File: config.mk
export PLATFORM = asap7
export DESIGN_NAME = mvu_data_transposer
export DESIGN_NICKNAME = d
export VERILOG_FILES = /design/src/rtl/transposer_pkg.sv /design/src/rtl/mvu_data_transposer.sv
export SDC_FILE = /design/constraint.sdc
export NUM_CORES = 1
export LEC_CHECK = 0
export ABC_AREA = 1
export BUFFER_PORTS_ARGS = -buffer_cell BUFx2_ASAP7_75t_R
export CORE_UTILIZATION = 39
export CORNER = BC
export CTS_BUF_LIST = BUFx16f_ASAP7_75t_R
export CTS_CLUSTER_SIZE = 28
export DETAILED_ROUTE_END_ITERATION = 8
export PLACE_DENSITY_LB_ADDON = 0.1
export SYNTH_ARGS = -nofsm -noshare
export SYNTH_HDL_FRONTEND = slang
export SYNTH_SLANG_ARGS = --single-unit
File: constraint.sdc
# times in ps, capacitances in fF
create_clock -name clk -period 340 [get_ports clk]
set_clock_uncertainty 15 [all_clocks]
set_input_delay 34 -clock clk [delete_from_list [all_inputs] [get_ports clk]]
set_output_delay 34 -clock clk [all_outputs]
set_load 0.5 [all_outputs]
File: src/rtl/transposer_pkg.sv
// Shared state type and default sizing for the MVU bit-plane data transposer.
package transposer_pkg;

  typedef enum logic [1:0] {
    IDLE,
    COLLECT,
    WRITE
  } tp_state_e;

  localparam int TP_NUM_WORDS = 64;
  localparam int TP_MAX_PREC  = 16;

endpackage

File: src/rtl/mvu_data_transposer.sv
// Collects NUM_WORDS scalar elements and writes them to MVU RAM as bit planes.
// Build option MVU_TRANSPOSER_LSB_FIRST_EN puts the LSB plane at the base address.
//
// state   | meaning
// IDLE    | waiting for the first strobe of a batch
// COLLECT | capturing elements 1..NUM_WORDS-1 on each strobe
// WRITE   | issuing one plane write per cycle, then returning to IDLE
module mvu_data_transposer
  import transposer_pkg::*;
#(
  parameter int NUM_WORDS     = TP_NUM_WORDS,
  parameter int XLEN          = 32,
  parameter int MVU_ADDR_LEN  = 15,
  parameter int MVU_DATA_LEN  = TP_NUM_WORDS,
  parameter int MAX_DATA_PREC = TP_MAX_PREC
) (
  input  logic                    clk,
  input  logic                    rst_n,
  input  logic [31:0]             prec,
  input  logic [31:0]             baddr,
  input  logic [XLEN-1:0]         iword,
  input  logic                    start,
  output logic                    busy,
  output logic                    mvu_wr_en,
  output logic [MVU_ADDR_LEN-1:0] mvu_wr_addr,
  output logic [MVU_DATA_LEN-1:0] mvu_wr_word
);

  localparam int WCW = $clog2(NUM_WORDS);
  localparam int PW  = $clog2(MAX_DATA_PREC + 1);
  localparam int BW  = $clog2(MAX_DATA_PREC);

  tp_state_e               state;
  logic [WCW-1:0]          w_cnt;
  logic [PW-1:0]           p_cnt;
  logic [PW-1:0]           prec_eff_q;
  logic [PW-1:0]           prec_eff_d;
  logic [MVU_ADDR_LEN-1:0] baddr_q;
  logic [MAX_DATA_PREC-1:0] elem [NUM_WORDS];
  logic [BW-1:0]           bit_sel;
  logic [MVU_DATA_LEN-1:0] plane;
  logic                    unused_in_bits;

  assign unused_in_bits = ^{baddr[31:MVU_ADDR_LEN], iword[XLEN-1:MAX_DATA_PREC]};

  always_comb begin
    prec_eff_d = PW'(prec);
    if (prec == 32'd0) begin
      prec_eff_d = PW'(1);
    end else if (prec > 32'(MAX_DATA_PREC)) begin
      prec_eff_d = PW'(MAX_DATA_PREC);
    end
  end

`ifdef MVU_TRANSPOSER_LSB_FIRST_EN
  assign bit_sel = BW'(p_cnt);
`else
  assign bit_sel = BW'(prec_eff_q - p_cnt - PW'(1));
`endif

  always_comb begin
    plane = '0;
    for (int i = 0; i < NUM_WORDS; i++) begin
      plane[i] = elem[i][bit_sel];
    end
  end

  // Element buffer carries no reset; its contents only matter once a batch is collected.
  always_ff @(posedge clk) begin
    if (start) begin
      if (state == IDLE) begin
        elem[0] <= iword[MAX_DATA_PREC-1:0];
      end else if (state == COLLECT) begin
        elem[w_cnt] <= iword[MAX_DATA_PREC-1:0];
      end
    end
  end

  always_ff @(posedge clk) begin
    if (!rst_n) begin
      state       <= IDLE;
      busy        <= 1'b0;
      mvu_wr_en   <= 1'b0;
      mvu_wr_addr <= '0;
      mvu_wr_word <= '0;
      w_cnt       <= '0;
      p_cnt       <= '0;
      prec_eff_q  <= PW'(1);
      baddr_q     <= '0;
    end else begin
      case (state)
        IDLE: begin
          mvu_wr_en <= 1'b0;
          if (start) begin
            prec_eff_q <= prec_eff_d;
            baddr_q    <= baddr[MVU_ADDR_LEN-1:0];
            w_cnt      <= WCW'(1);
            busy       <= 1'b1;
            state      <= COLLECT;
          end
        end
        COLLECT: begin
          if (start) begin
            if (w_cnt == WCW'(NUM_WORDS - 1)) begin
              w_cnt <= '0;
              p_cnt <= '0;
              state <= WRITE;
            end else begin
              w_cnt <= w_cnt + WCW'(1);
            end
          end
        end
        WRITE: begin
          // One extra cycle after the last plane lets wr_en and busy fall together.
          if (p_cnt < prec_eff_q) begin
            mvu_wr_en   <= 1'b1;
            mvu_wr_addr <= baddr_q + MVU_ADDR_LEN'(p_cnt);
            mvu_wr_word <= plane;
            p_cnt       <= p_cnt + PW'(1);
          end else begin
            mvu_wr_en <= 1'b0;
            busy      <= 1'b0;
            state     <= IDLE;
          end
        end
        default: state <= IDLE;
      endcase
    end
  end

endmodule

==> results of run 1 <==
-- cell families after synthesis --
| group | Yosys count | share of synthesized area |
|---|---|---|
| buffers and inverters | 1725 | 0.1149 |
| adders and majority gates | 2 | 0.0004713 |
| xor gates and xnor gates | 22 | 0.004090 |
| DFF | 1138 | 0.3831 |
| and+or+nand+nor | 2316 | 0.2385 |
| AOI/OAI and AO/OA | 2163 | 0.2589 |
-- cell usage after synthesis (2+ instances only) --
library cell	count	area [um^2]
OAI21x1	345	40.24
NAND2x2	15	2.187
AO21x2	22	2.245
BUFx3	239	20.91
INVx4	2	0.1750
DFFHQNx1	1138	331.8
BUFx6f	37	5.395
NOR2x1	1000	87.48
OA21x2	175	17.86
AOI211x1	2	0.3499
AND3x1	16	1.400
AND2x4	21	3.062
AO21x1	871	76.20
INVx2	7	0.4082
INVx3	6	0.4374
FAx1	2	0.4082
AND2x2	9	0.7873
OR4x2	4	0.4666
OA211x2	6	0.6998
OR4x1	9	0.9185
INVx1	1161	50.78
BUFx2	237	17.28
NOR2x2	16	2.333
OAI22x1	2	0.2916
XOR2x2	15	2.406
NOR3x1	4	0.6415
AOI21x1	736	85.85
XNOR2x2	6	0.9623
NAND3x1	4	0.6415
BUFx4	2	0.2041
NAND2x1	1214	106.2
BUFx4f	34	3.966
-- critical path: cells and delay by family, from the launching register on --
family	cells	cell delay [ps]
flip-flops	1	48
AND/OR/NAND/NOR	2	42
adder cells (fa/ha/maj)	1	45
AO/OA/AOI/OAI	4	51
buffers and inverters	3	80
-- stage by stage --
stage / power (uW) / instance area (um^2)
finish: 10830 / 911.4
global route: 11120 / 911.4
CTS: 10920 / 911.4
detailed placement: 6935 / 872.7
global placement: 6933 / 872.7
floorplan: 6623 / 866.2
-- power groups by stage --
stage          clock network (uW)  registers, uW  logic, uW
2_1_floorplan                   0           5300       1320
3_3_place_gp                    0           5310       1630
3_5_place_dp                    0           5310       1630
4_1_cts                      4110           5140       1680
5_1_grt                      4240           5120       1750
6_report                     4040           5130       1660
-- flip-flops by register name, summed over array words and instances, names as in the netlist --
register,cells
baddr_q,15
mvu_wr_word,64
w_cnt,6
busy,1
p_cnt,5
prec_eff_q,5
mvu_wr_addr,15
elem,1024
state,2
mvu_wr_en,1
-- cells in the final DEF, fill, tap and decap left out, types with 3 or more instances in the layout --
cell / instances
AND3x1: 16
BUFx16f: 77
BUFx2: 298
NOR3x1: 3
OR4x2: 4
AO21x2: 22
XOR2x2: 15
INVx3: 12
OA211x2: 6
XNOR2x2: 6
NAND2x1: 1214
OAI21x1: 345
AOI21x1: 736
NAND2x2: 15
NAND3x1: 4
INVx1: 1170
DFFHQNx1: 1138
BUFx24: 5
BUFx3: 173
BUFx6f: 92
NOR2x1: 1000
OA21x2: 175
AO21x1: 871
AND2x2: 9
NOR2x2: 16
AND2x4: 21
INVx2: 32
OR4x1: 9
-- layer usage --
metal	share of wire	vias to the layer above	track usage
M7	0	-	0
M6	0	0	0
M5	0.016	0	0.01211
M4	0.049	240	0.01246
M3	0.48	1783	0.2030
M2	0.46	32096	0.2592
M1	-	22825	-
-- final timing paths --
kind / cells after the start / slack (ps) / from / end
max: 10 / 18 / p_cnt[0] / mvu_wr_word[43]
min: 3 / 17 / iword[7] / elem[52][7]
max reg2reg: 10 / 18 / p_cnt[0] / mvu_wr_word[43]
min reg2reg: 2 / 30 / elem[32][6] / elem[32][6]
-- area by class of cell --
class,instances,area [um^2]
Tap cell,436,12.71
Clock buffer,77,24.70
Multi-Input combinational cell,4503,435.0
Clock inverter,43,2.814
Inverter,1176,51.89
Sequential cell,1138,331.8
Timing Repair Buffer,568,52.46
Fill cell,11469,1301
-- repair_timing --
item / CTS / global route
hold buffers: 153 / 0
hold endpoints to repair: 287 / 0
gates resized for setup: 0 / 0
==> impl_metrics.env, run 1 <==
export IMPL_status="complete, no violations"
export IMPL_vias_per_cell=7.171
export IMPL_cp_cell_sequence="NAND2x1 -> FAx1 -> BUFx6f -> BUFx6f -> BUFx3 -> AOI21x1 -> OAI21x1 -> AOI21x1 -> NOR2x1 -> AOI21x1"
export IMPL_peakVddDrop_uv=6297
export IMPL_critPathMaxFanout=14
export IMPL_start_util=0.3916
export IMPL_rsz0062_at_grt="no"
export IMPL_combPwrFrac=0.153
export IMPL_cp_start_kind="flop"
export IMPL_holdWs_ps=17.44
export IMPL_numPortBuffers=146
export IMPL_cts_buffers=68
export IMPL_die_area_mm2=0.002414
export IMPL_rows=174
export IMPL_dr_pass1_iters=5
export IMPL_routed_wirelength_mm=20.46
export IMPL_setup_tns_ps=0
export IMPL_route_m3_wl_mm=9.754
export IMPL_hold_path_class="input port to flop"
export IMPL_power_switching_uw=3066
export IMPL_dp_cells=7668
export IMPL_cts_tree="built"
export IMPL_gr_total_overflow=0
export IMPL_grt_pass1_vias=50008
export IMPL_max_slew_margin_rel=0.4540
export IMPL_clock_root_buffer="BUFx16f"
export IMPL_path_clk_slew_ps=16
export IMPL_critPathMostFrequentCell="AOI21x1"
export IMPL_utilization=0.4120
export IMPL_layout_setup_ws_ps=18.23
export IMPL_wl_per_cell_um=2.577
export IMPL_cpPeakStageDelay_ps=48
export IMPL_required_ps=385
export IMPL_dpl_worst_slack_ps=26.85
export IMPL_p_seq_frac=0.474
export IMPL_syn_inst=7366
export IMPL_gr_usage_all_layers=0.1003
export IMPL_fin_crit_ps=321.8
export IMPL_avgSynthCellArea_um2=0.1176
export IMPL_clkLatencyLatePin_ps=76
export IMPL_wl_m4_mm=1.009
export IMPL_async_reset_ff_frac=0
export IMPL_cts_sinks=1138
export IMPL_hold_viol_final=0
export IMPL_drive_above_1_share=0.1316
export IMPL_ys_ff_latch=1138
export IMPL_drt_initial_drc_count=751
export IMPL_path_class="flop to flop"
export IMPL_total_leakage_power_uw=0.5976
export IMPL_dp_hpwl_mm=12.68
export IMPL_nNetsFinal=7556
export IMPL_power_density_mw_per_mm2=11880
export IMPL_chipWidth_um=49.13
export IMPL_n_antenna_cell=0
export IMPL_cp_arrival_ps=366
export IMPL_internal_power_uw=7760
export IMPL_routedLengthm2_mm=9.379
export IMPL_yosys_warnings=1
export IMPL_timing_final_crit_share=0.9464
export IMPL_grt_first_pass_wirelength_mm=30.10
export IMPL_grt_max_degree=64
export IMPL_gp_congestion=0.5464
export IMPL_fp_dieH_um=49.13
export IMPL_yosysSeqAreaShare=0.3831
export IMPL_layoutNonFillerInstCount=7941
export IMPL_post_cts_setup_buffers=0
export IMPL_cp_slowest_cell="DFFHQNx1"
export IMPL_synthesis_nets=7467
export IMPL_worstMarginPinSlew_ps=174.7
export IMPL_vias=56944
export IMPL_ys_flop_type="DFFHQNx1"
export IMPL_netlist_area_um2=866.2
export IMPL_fmaxAchievable_ghz=3.108
export IMPL_maxCapViolCount=0
export IMPL_clkPwrFrac=0.373
export IMPL_slew_viol_final=0
export IMPL_antenna_left=0
export IMPL_synth_cell_type_count=41
export IMPL_drcViolationCount=0
export IMPL_io_pins=180
export IMPL_htree_levels=3
export IMPL_setup_viol=0
export IMPL_sw_frac_of_total=0.2832
export IMPL_coreArea_mm2=0.002212
export IMPL_clockBufferDepth=3
export IMPL_synthToLayoutAreaGrowth_pct=5.213
export IMPL_end_kind="flop"
Power figures use the tool's default switching activity.
==> inputs of run 2 (changes only) <==
==> constraint.sdc (replaced) <==
# times in ps, capacitances in fF
create_clock -name clk -period 390 [get_ports clk]
set_clock_uncertainty 15 [all_clocks]
set_input_delay 39 -clock clk [delete_from_list [all_inputs] [get_ports clk]]
set_output_delay 39 -clock clk [all_outputs]
set_load 0.5 [all_outputs]
==> impl_metrics.env, run 2 (synthesis gave the netlist of run 1 again) <==
export IMPL_status="complete, no violations"
export IMPL_path_class="flop to flop"
export IMPL_final_common_cell="NAND2x1"
export IMPL_regArea_um2=331.8
export IMPL_setup_tns_ps=0
export IMPL_layout_common_cells="NAND2x1, INVx1, DFFHQNx1"
export IMPL_drt_initial_drc_count=840
export IMPL_rsz0062_at_grt="no"
export IMPL_antenna_left=0
export IMPL_vias=55965
export IMPL_routedLengthm2_mm=9.304
export IMPL_routed_wirelength_mm=20.00
export IMPL_cts_sinks=1138
export IMPL_vias_per_cell=7.110
export IMPL_cp_cell_sequence="INVx2 -> FAx1 -> BUFx6f -> INVx3 -> BUFx6f -> BUFx6f -> AOI21x1 -> OAI21x1 -> AOI21x1 -> NOR2x1 -> AOI21x1"
export IMPL_nNetsFinal=7487
export IMPL_r2r_slack_ps=25
export IMPL_cp_start_kind="flop"
export IMPL_gr_total_overflow=0
export IMPL_multi_input_comb_area_um2=435.0
export IMPL_total_leakage_power_uw=0.5878
export IMPL_cts_buffers=68
export IMPL_n_antenna_cell=0
export IMPL_final_cell_area_um2=902.9
export IMPL_fillers=11307
export IMPL_io_pins=180
export IMPL_chipWidth_um=49.13
export IMPL_die_area_mm2=0.002414
export IMPL_gp_congestion=0.5502
export IMPL_drcViolationCount=0
export IMPL_numPortBuffers=146
export IMPL_fin_crit_ps=364.8
export IMPL_worstMarginPinSlew_ps=194.1
export IMPL_end_kind="flop"
export IMPL_power_density_mw_per_mm2=10430
export IMPL_clkLatencyLatePin_ps=74
export IMPL_required_ps=434
export IMPL_fmaxAchievable_ghz=2.741
export IMPL_largest_reg_flops=1024
export IMPL_largest_register="elem"
export IMPL_cp_slowest_cell="DFFHQNx1"
export IMPL_clock_root_buffer="BUFx16f"
export IMPL_hold_path_class="input port to flop"
export IMPL_wl_per_cell_um=2.541
export IMPL_fp_dieH_um=49.13
export IMPL_rows=174
export IMPL_cp_arrival_ps=409
export IMPL_htree_levels=3
export IMPL_critPathMaxFanout=14
export IMPL_route_m3_wl_mm=9.414
export IMPL_maxCapViolCount=0
export IMPL_clockBufferDepth=3
export IMPL_cpPeakStageDelay_ps=54
export IMPL_worst_path_buf_inv=5
export IMPL_max_slew_margin_rel=0.3936
export IMPL_gr_usage_all_layers=0.09776
export IMPL_reg2reg_depth=11
export IMPL_peakVddDrop_uv=6753
export IMPL_synthToLayoutAreaGrowth_pct=4.233
export IMPL_start_util=0.3916
export IMPL_coreArea_mm2=0.002212
export IMPL_dp_hpwl_mm=12.18
export IMPL_timing_final_crit_share=0.9354
export IMPL_grt_max_degree=64
export IMPL_grt_pass1_vias=49384
export IMPL_top_regs="elem x1024, mvu_wr_word x64"
export IMPL_hold_viol_final=0
export IMPL_setup_worst_path_end="mvu_wr_word[54]"
export IMPL_wl_m4_um=900
export IMPL_dr_pass1_iters=4
export IMPL_grt_first_pass_wirelength_mm=29.43
export IMPL_crit_start="p_cnt[1]"
export IMPL_r2r_start="p_cnt[1]"
export IMPL_cp_depth=11
export IMPL_cts_tree="built"
export IMPL_drive_above_1_share=0.1236
export IMPL_slew_viol_final=0
export IMPL_path_clk_slew_ps=13
export IMPL_critical_path_top_delay_family="buffers and inverters"
export IMPL_r2r_end="mvu_wr_word[54]"
export IMPL_setup_viol=0
export IMPL_placed_area_um2=866.2
[run 2: repair_timing]
action / in CTS / in global routing
hold buffers: 126 / 0
endpoints found under the hold margin: 250 / 0
setup buffers: 0 / 0
resized for setup: 0 / 0
[run 2: power breakdown]
group	internal (uW)	switching (uW)
Sequential	4450	20.0
Clock	1830	1690
Combinational	463	956
Total	6750	2660
[run 2: worst min path at each step]
stage	cells after the start	end	start	slack, ps
CTS	3	elem[58][13]	iword[13]	0.05
global placement	1	prec_eff_q[4]	prec_eff_q[4]	26
finish	2	elem[32][2]	iword[2]	17
detailed placement	1	prec_eff_q[4]	prec_eff_q[4]	26
global route	3	elem[51][13]	iword[13]	11
floorplan	1	prec_eff_q[4]	prec_eff_q[4]	24
[run 2: cell type report]
type                    count  area share
multi-input cells        4503      0.4817
clock inverters            42    0.003133
well taps                 436     0.01408
inverters                1176     0.05747
repair buffers            499     0.04869
flip-flops and latches   1138      0.3675
clock buffers              77     0.02735
[run 2: per-stage QoR]
stage	utilization	worst slack, ps	hold slack [ps]	total power (uW)	std cells
after detailed placement	0.3915	30.87	25.71	6023	7626
final	0.4081	25.20	17.00	9413	7871
after floorplan	-	111.9	24.19	5774	7366
after global routing	0.4081	7.705	11.24	9673	7871
after CTS	0.4081	27.15	0.05178	9487	7871
after global placement	0.3915	32.73	25.75	6023	7626
[run 2: routing by layer]
| layer | vias to the layer above | GRT usage | share of wire |
|---|---|---|---|
| M5 | 0 | 0.01370 | 0.019 |
| M2 | 31408 | 0.2546 | 0.47 |
| M4 | 238 | 0.01227 | 0.045 |
| M6 | 0 | 0 | 0 |
| M1 | 22686 | - | - |
| M7 | - | 0 | 0 |
| M3 | 1633 | 0.1950 | 0.47 |
==> inputs of run 3 (changes only) <==
--- a/config.mk
+++ b/config.mk
@@ -12,6 +12,7 @@
 export CTS_BUF_LIST = BUFx16f_ASAP7_75t_R
 export CTS_CLUSTER_SIZE = 28
 export DETAILED_ROUTE_END_ITERATION = 8
+export MAX_ROUTING_LAYER = M5
 export PLACE_DENSITY_LB_ADDON = 0.1
 export SYNTH_ARGS = -nofsm -noshare
 export SYNTH_HDL_FRONTEND = slang
==> impl_metrics.env, run 3 (synthesis gave the netlist of run 1 again) <==
export IMPL_status="complete, no violations"
export IMPL_critPathMaxFanout=30
export IMPL_cts_tree="built"
export IMPL_drcViolationCount=0
export IMPL_combPwrFrac=0.151
export IMPL_fin_crit_ps=349.7
export IMPL_maxCapViolCount=0
export IMPL_drt_initial_drc_count=775
export IMPL_largest_reg_flops=1024
export IMPL_start_util=0.3916
export IMPL_route_m3_wl_mm=9.497
export IMPL_power_density_mw_per_mm2=10380
export IMPL_final_cell_area_um2=904.4
export IMPL_dr_pass1_iters=4
export IMPL_utilization=0.4088
export IMPL_sw_frac_of_total=0.2834
export IMPL_end_kind="flop"
export IMPL_dp_hpwl_mm=12.19
export IMPL_cpPeakStageDelay_ps=54
export IMPL_cts_buffers=67
export IMPL_rows=174
export IMPL_fp_dieH_um=49.13
export IMPL_internal_power_uw=6730
export IMPL_critPathMostFrequentCell="AOI21x1"
export IMPL_placed_area_um2=868.0
export IMPL_timing_final_crit_share=0.8967
export IMPL_grt_first_pass_wirelength_mm=29.36
export IMPL_setup_viol=0
export IMPL_vias_per_cell=7.053
export IMPL_routedLengthm2_mm=9.191
export IMPL_wl_m4_um=908
export IMPL_layout_common_cells="NAND2x1, INVx1, DFFHQNx1"
export IMPL_gp_congestion=0.5923
export IMPL_wl_per_cell_um=2.529
export IMPL_grt_pass1_vias=48996
export IMPL_min_from="iword[10]"
export IMPL_peakVddDrop_uv=4281
export IMPL_path_clk_slew_ps=13
export IMPL_coreArea_mm2=0.002212
export IMPL_setup_tns_ps=0
export IMPL_highest_layer="M5"
export IMPL_layoutNonFillerInstCount=7878
export IMPL_slew_viol_final=0
export IMPL_cp_arrival_ps=393
export IMPL_gr_usage_all_layers=0.1269
export IMPL_die_area_mm2=0.002414
export IMPL_path_class="flop to flop"
export IMPL_fmaxAchievable_ghz=2.859
export IMPL_clockBufferDepth=3
export IMPL_chipWidth_um=49.13
export IMPL_clkLatencyLatePin_ps=75
export IMPL_antenna_left=0
export IMPL_vias=55564
export IMPL_synthToLayoutAreaGrowth_pct=4.408
export IMPL_nNetsFinal=7493
export IMPL_top_regs="elem x1024, mvu_wr_word x64"
export IMPL_holdWs_ps=15.53
export IMPL_dp_cells=7634
export IMPL_cp_start_kind="flop"
export IMPL_max_slew_margin_rel=0.4449
export IMPL_post_cts_setup_buffers=0
export IMPL_clkPwrFrac=0.372
export IMPL_numPortBuffers=146
export IMPL_io_pins=180
export IMPL_hold_path_class="input port to flop"
export IMPL_cts_sinks=1138
export IMPL_hold_viol_final=0
export IMPL_crit_start="p_cnt[1]"
export IMPL_cp_cell_sequence="INVx2 -> FAx1 -> BUFx3 -> BUFx3 -> BUFx6f -> AOI21x1 -> OAI21x1 -> AOI21x1 -> NOR2x1 -> AOI21x1"
export IMPL_total_leakage_power_uw=0.5896
export IMPL_rsz0062_at_grt="no"
export IMPL_n_antenna_cell=0
export IMPL_power_switching_uw=2662
export IMPL_grt_max_degree=43
export IMPL_drive_above_1_share=0.1246
export IMPL_gr_total_overflow=0
export IMPL_largest_register="elem"
export IMPL_final_common_cell="NAND2x1"
export IMPL_htree_levels=3
export IMPL_cp_slowest_cell="DFFHQNx1"
export IMPL_clock_root_buffer="BUFx16f"
export IMPL_r2r_start="p_cnt[1]"
export IMPL_p_seq_frac=0.476
export IMPL_required_ps=434
export IMPL_worstMarginPinSlew_ps=177.6
export IMPL_routed_wirelength_mm=19.92
run 3: changes by cell type in the layout (fill, tap and decap cells not counted):
cell / before / now
BUFx6f: 67 / 86
BUFx3: 160 / 149
INVx2: 30 / 32
BUFx16f: 77 / 76
BUFx2: 271 / 270
CKINVDCx10: 1 / 0
CKINVDCx14: 0 / 1
INVx1: 1169 / 1168
INVx6: 1 / 2
INVx8: 1 / 0
run 3: worst paths after layout:
check / depth (start not counted) / to / slack (ps)
setup reg to reg: 10 / mvu_wr_word[47] / 40
hold reg to reg: 2 / elem[56][10] / 30
hold / removal: 3 / elem[51][10] / 16
setup / recovery: 10 / mvu_wr_word[47] / 40
run 3: metrics by stage:
step	power [uW]	setup WS [ps]
4_1_cts	9475	44.38
5_1_grt	9655	27.27
3_3_place_gp	6031	50.88
6_report	9392	40.28
3_5_place_dp	6032	49.66
2_1_floorplan	5774	111.9
run 3: area by class of cell:
cell class | instances | area, um^2
Clock inverter | 43 | 2.931
Multi-Input combinational cell | 4503 | 435.0
Clock buffer | 76 | 24.38
Timing Repair Buffer | 506 | 45.69
Fill cell | 11296 | 1308
Sequential cell | 1138 | 331.8
Tap cell | 436 | 12.71
Inverter | 1176 | 51.89
run 3: worst max-delay path, delay by kind of cell, from the launching register on:
family                   cells  cell delay [ps]
buffers and inverters        4              116
flip-flops                   1               54
AO/OA/AOI/OAI                4               52
adder cells (fa/ha/maj)      1               48
AND/OR/NAND/NOR              1               22
run 3: power groups by stage:
stage / clock network [uW] / logic [uW] / registers (uW)
after global routing: 3680 / 1500 / 4470
after CTS: 3560 / 1440 / 4480
final: 3500 / 1420 / 4470
after detailed placement: 0 / 1410 / 4630
after global placement: 0 / 1400 / 4630
after floorplan: 0 / 1150 / 4620
run 3: timing repair:
| action | 4_1_cts | 5_1_grt |
|---|---|---|
| hold buffers | 125 | 0 |
| hold endpoints to repair | 207 | 0 |
| gates resized for setup | 0 | 0 |
run 3: metal layers:
layer  track usage  up-vias
M2          0.2496    31137
M7               -        -
M5         0.01238        0
M1               -    22699
M3          0.1977     1487
M6               -        0
M4         0.01398      241
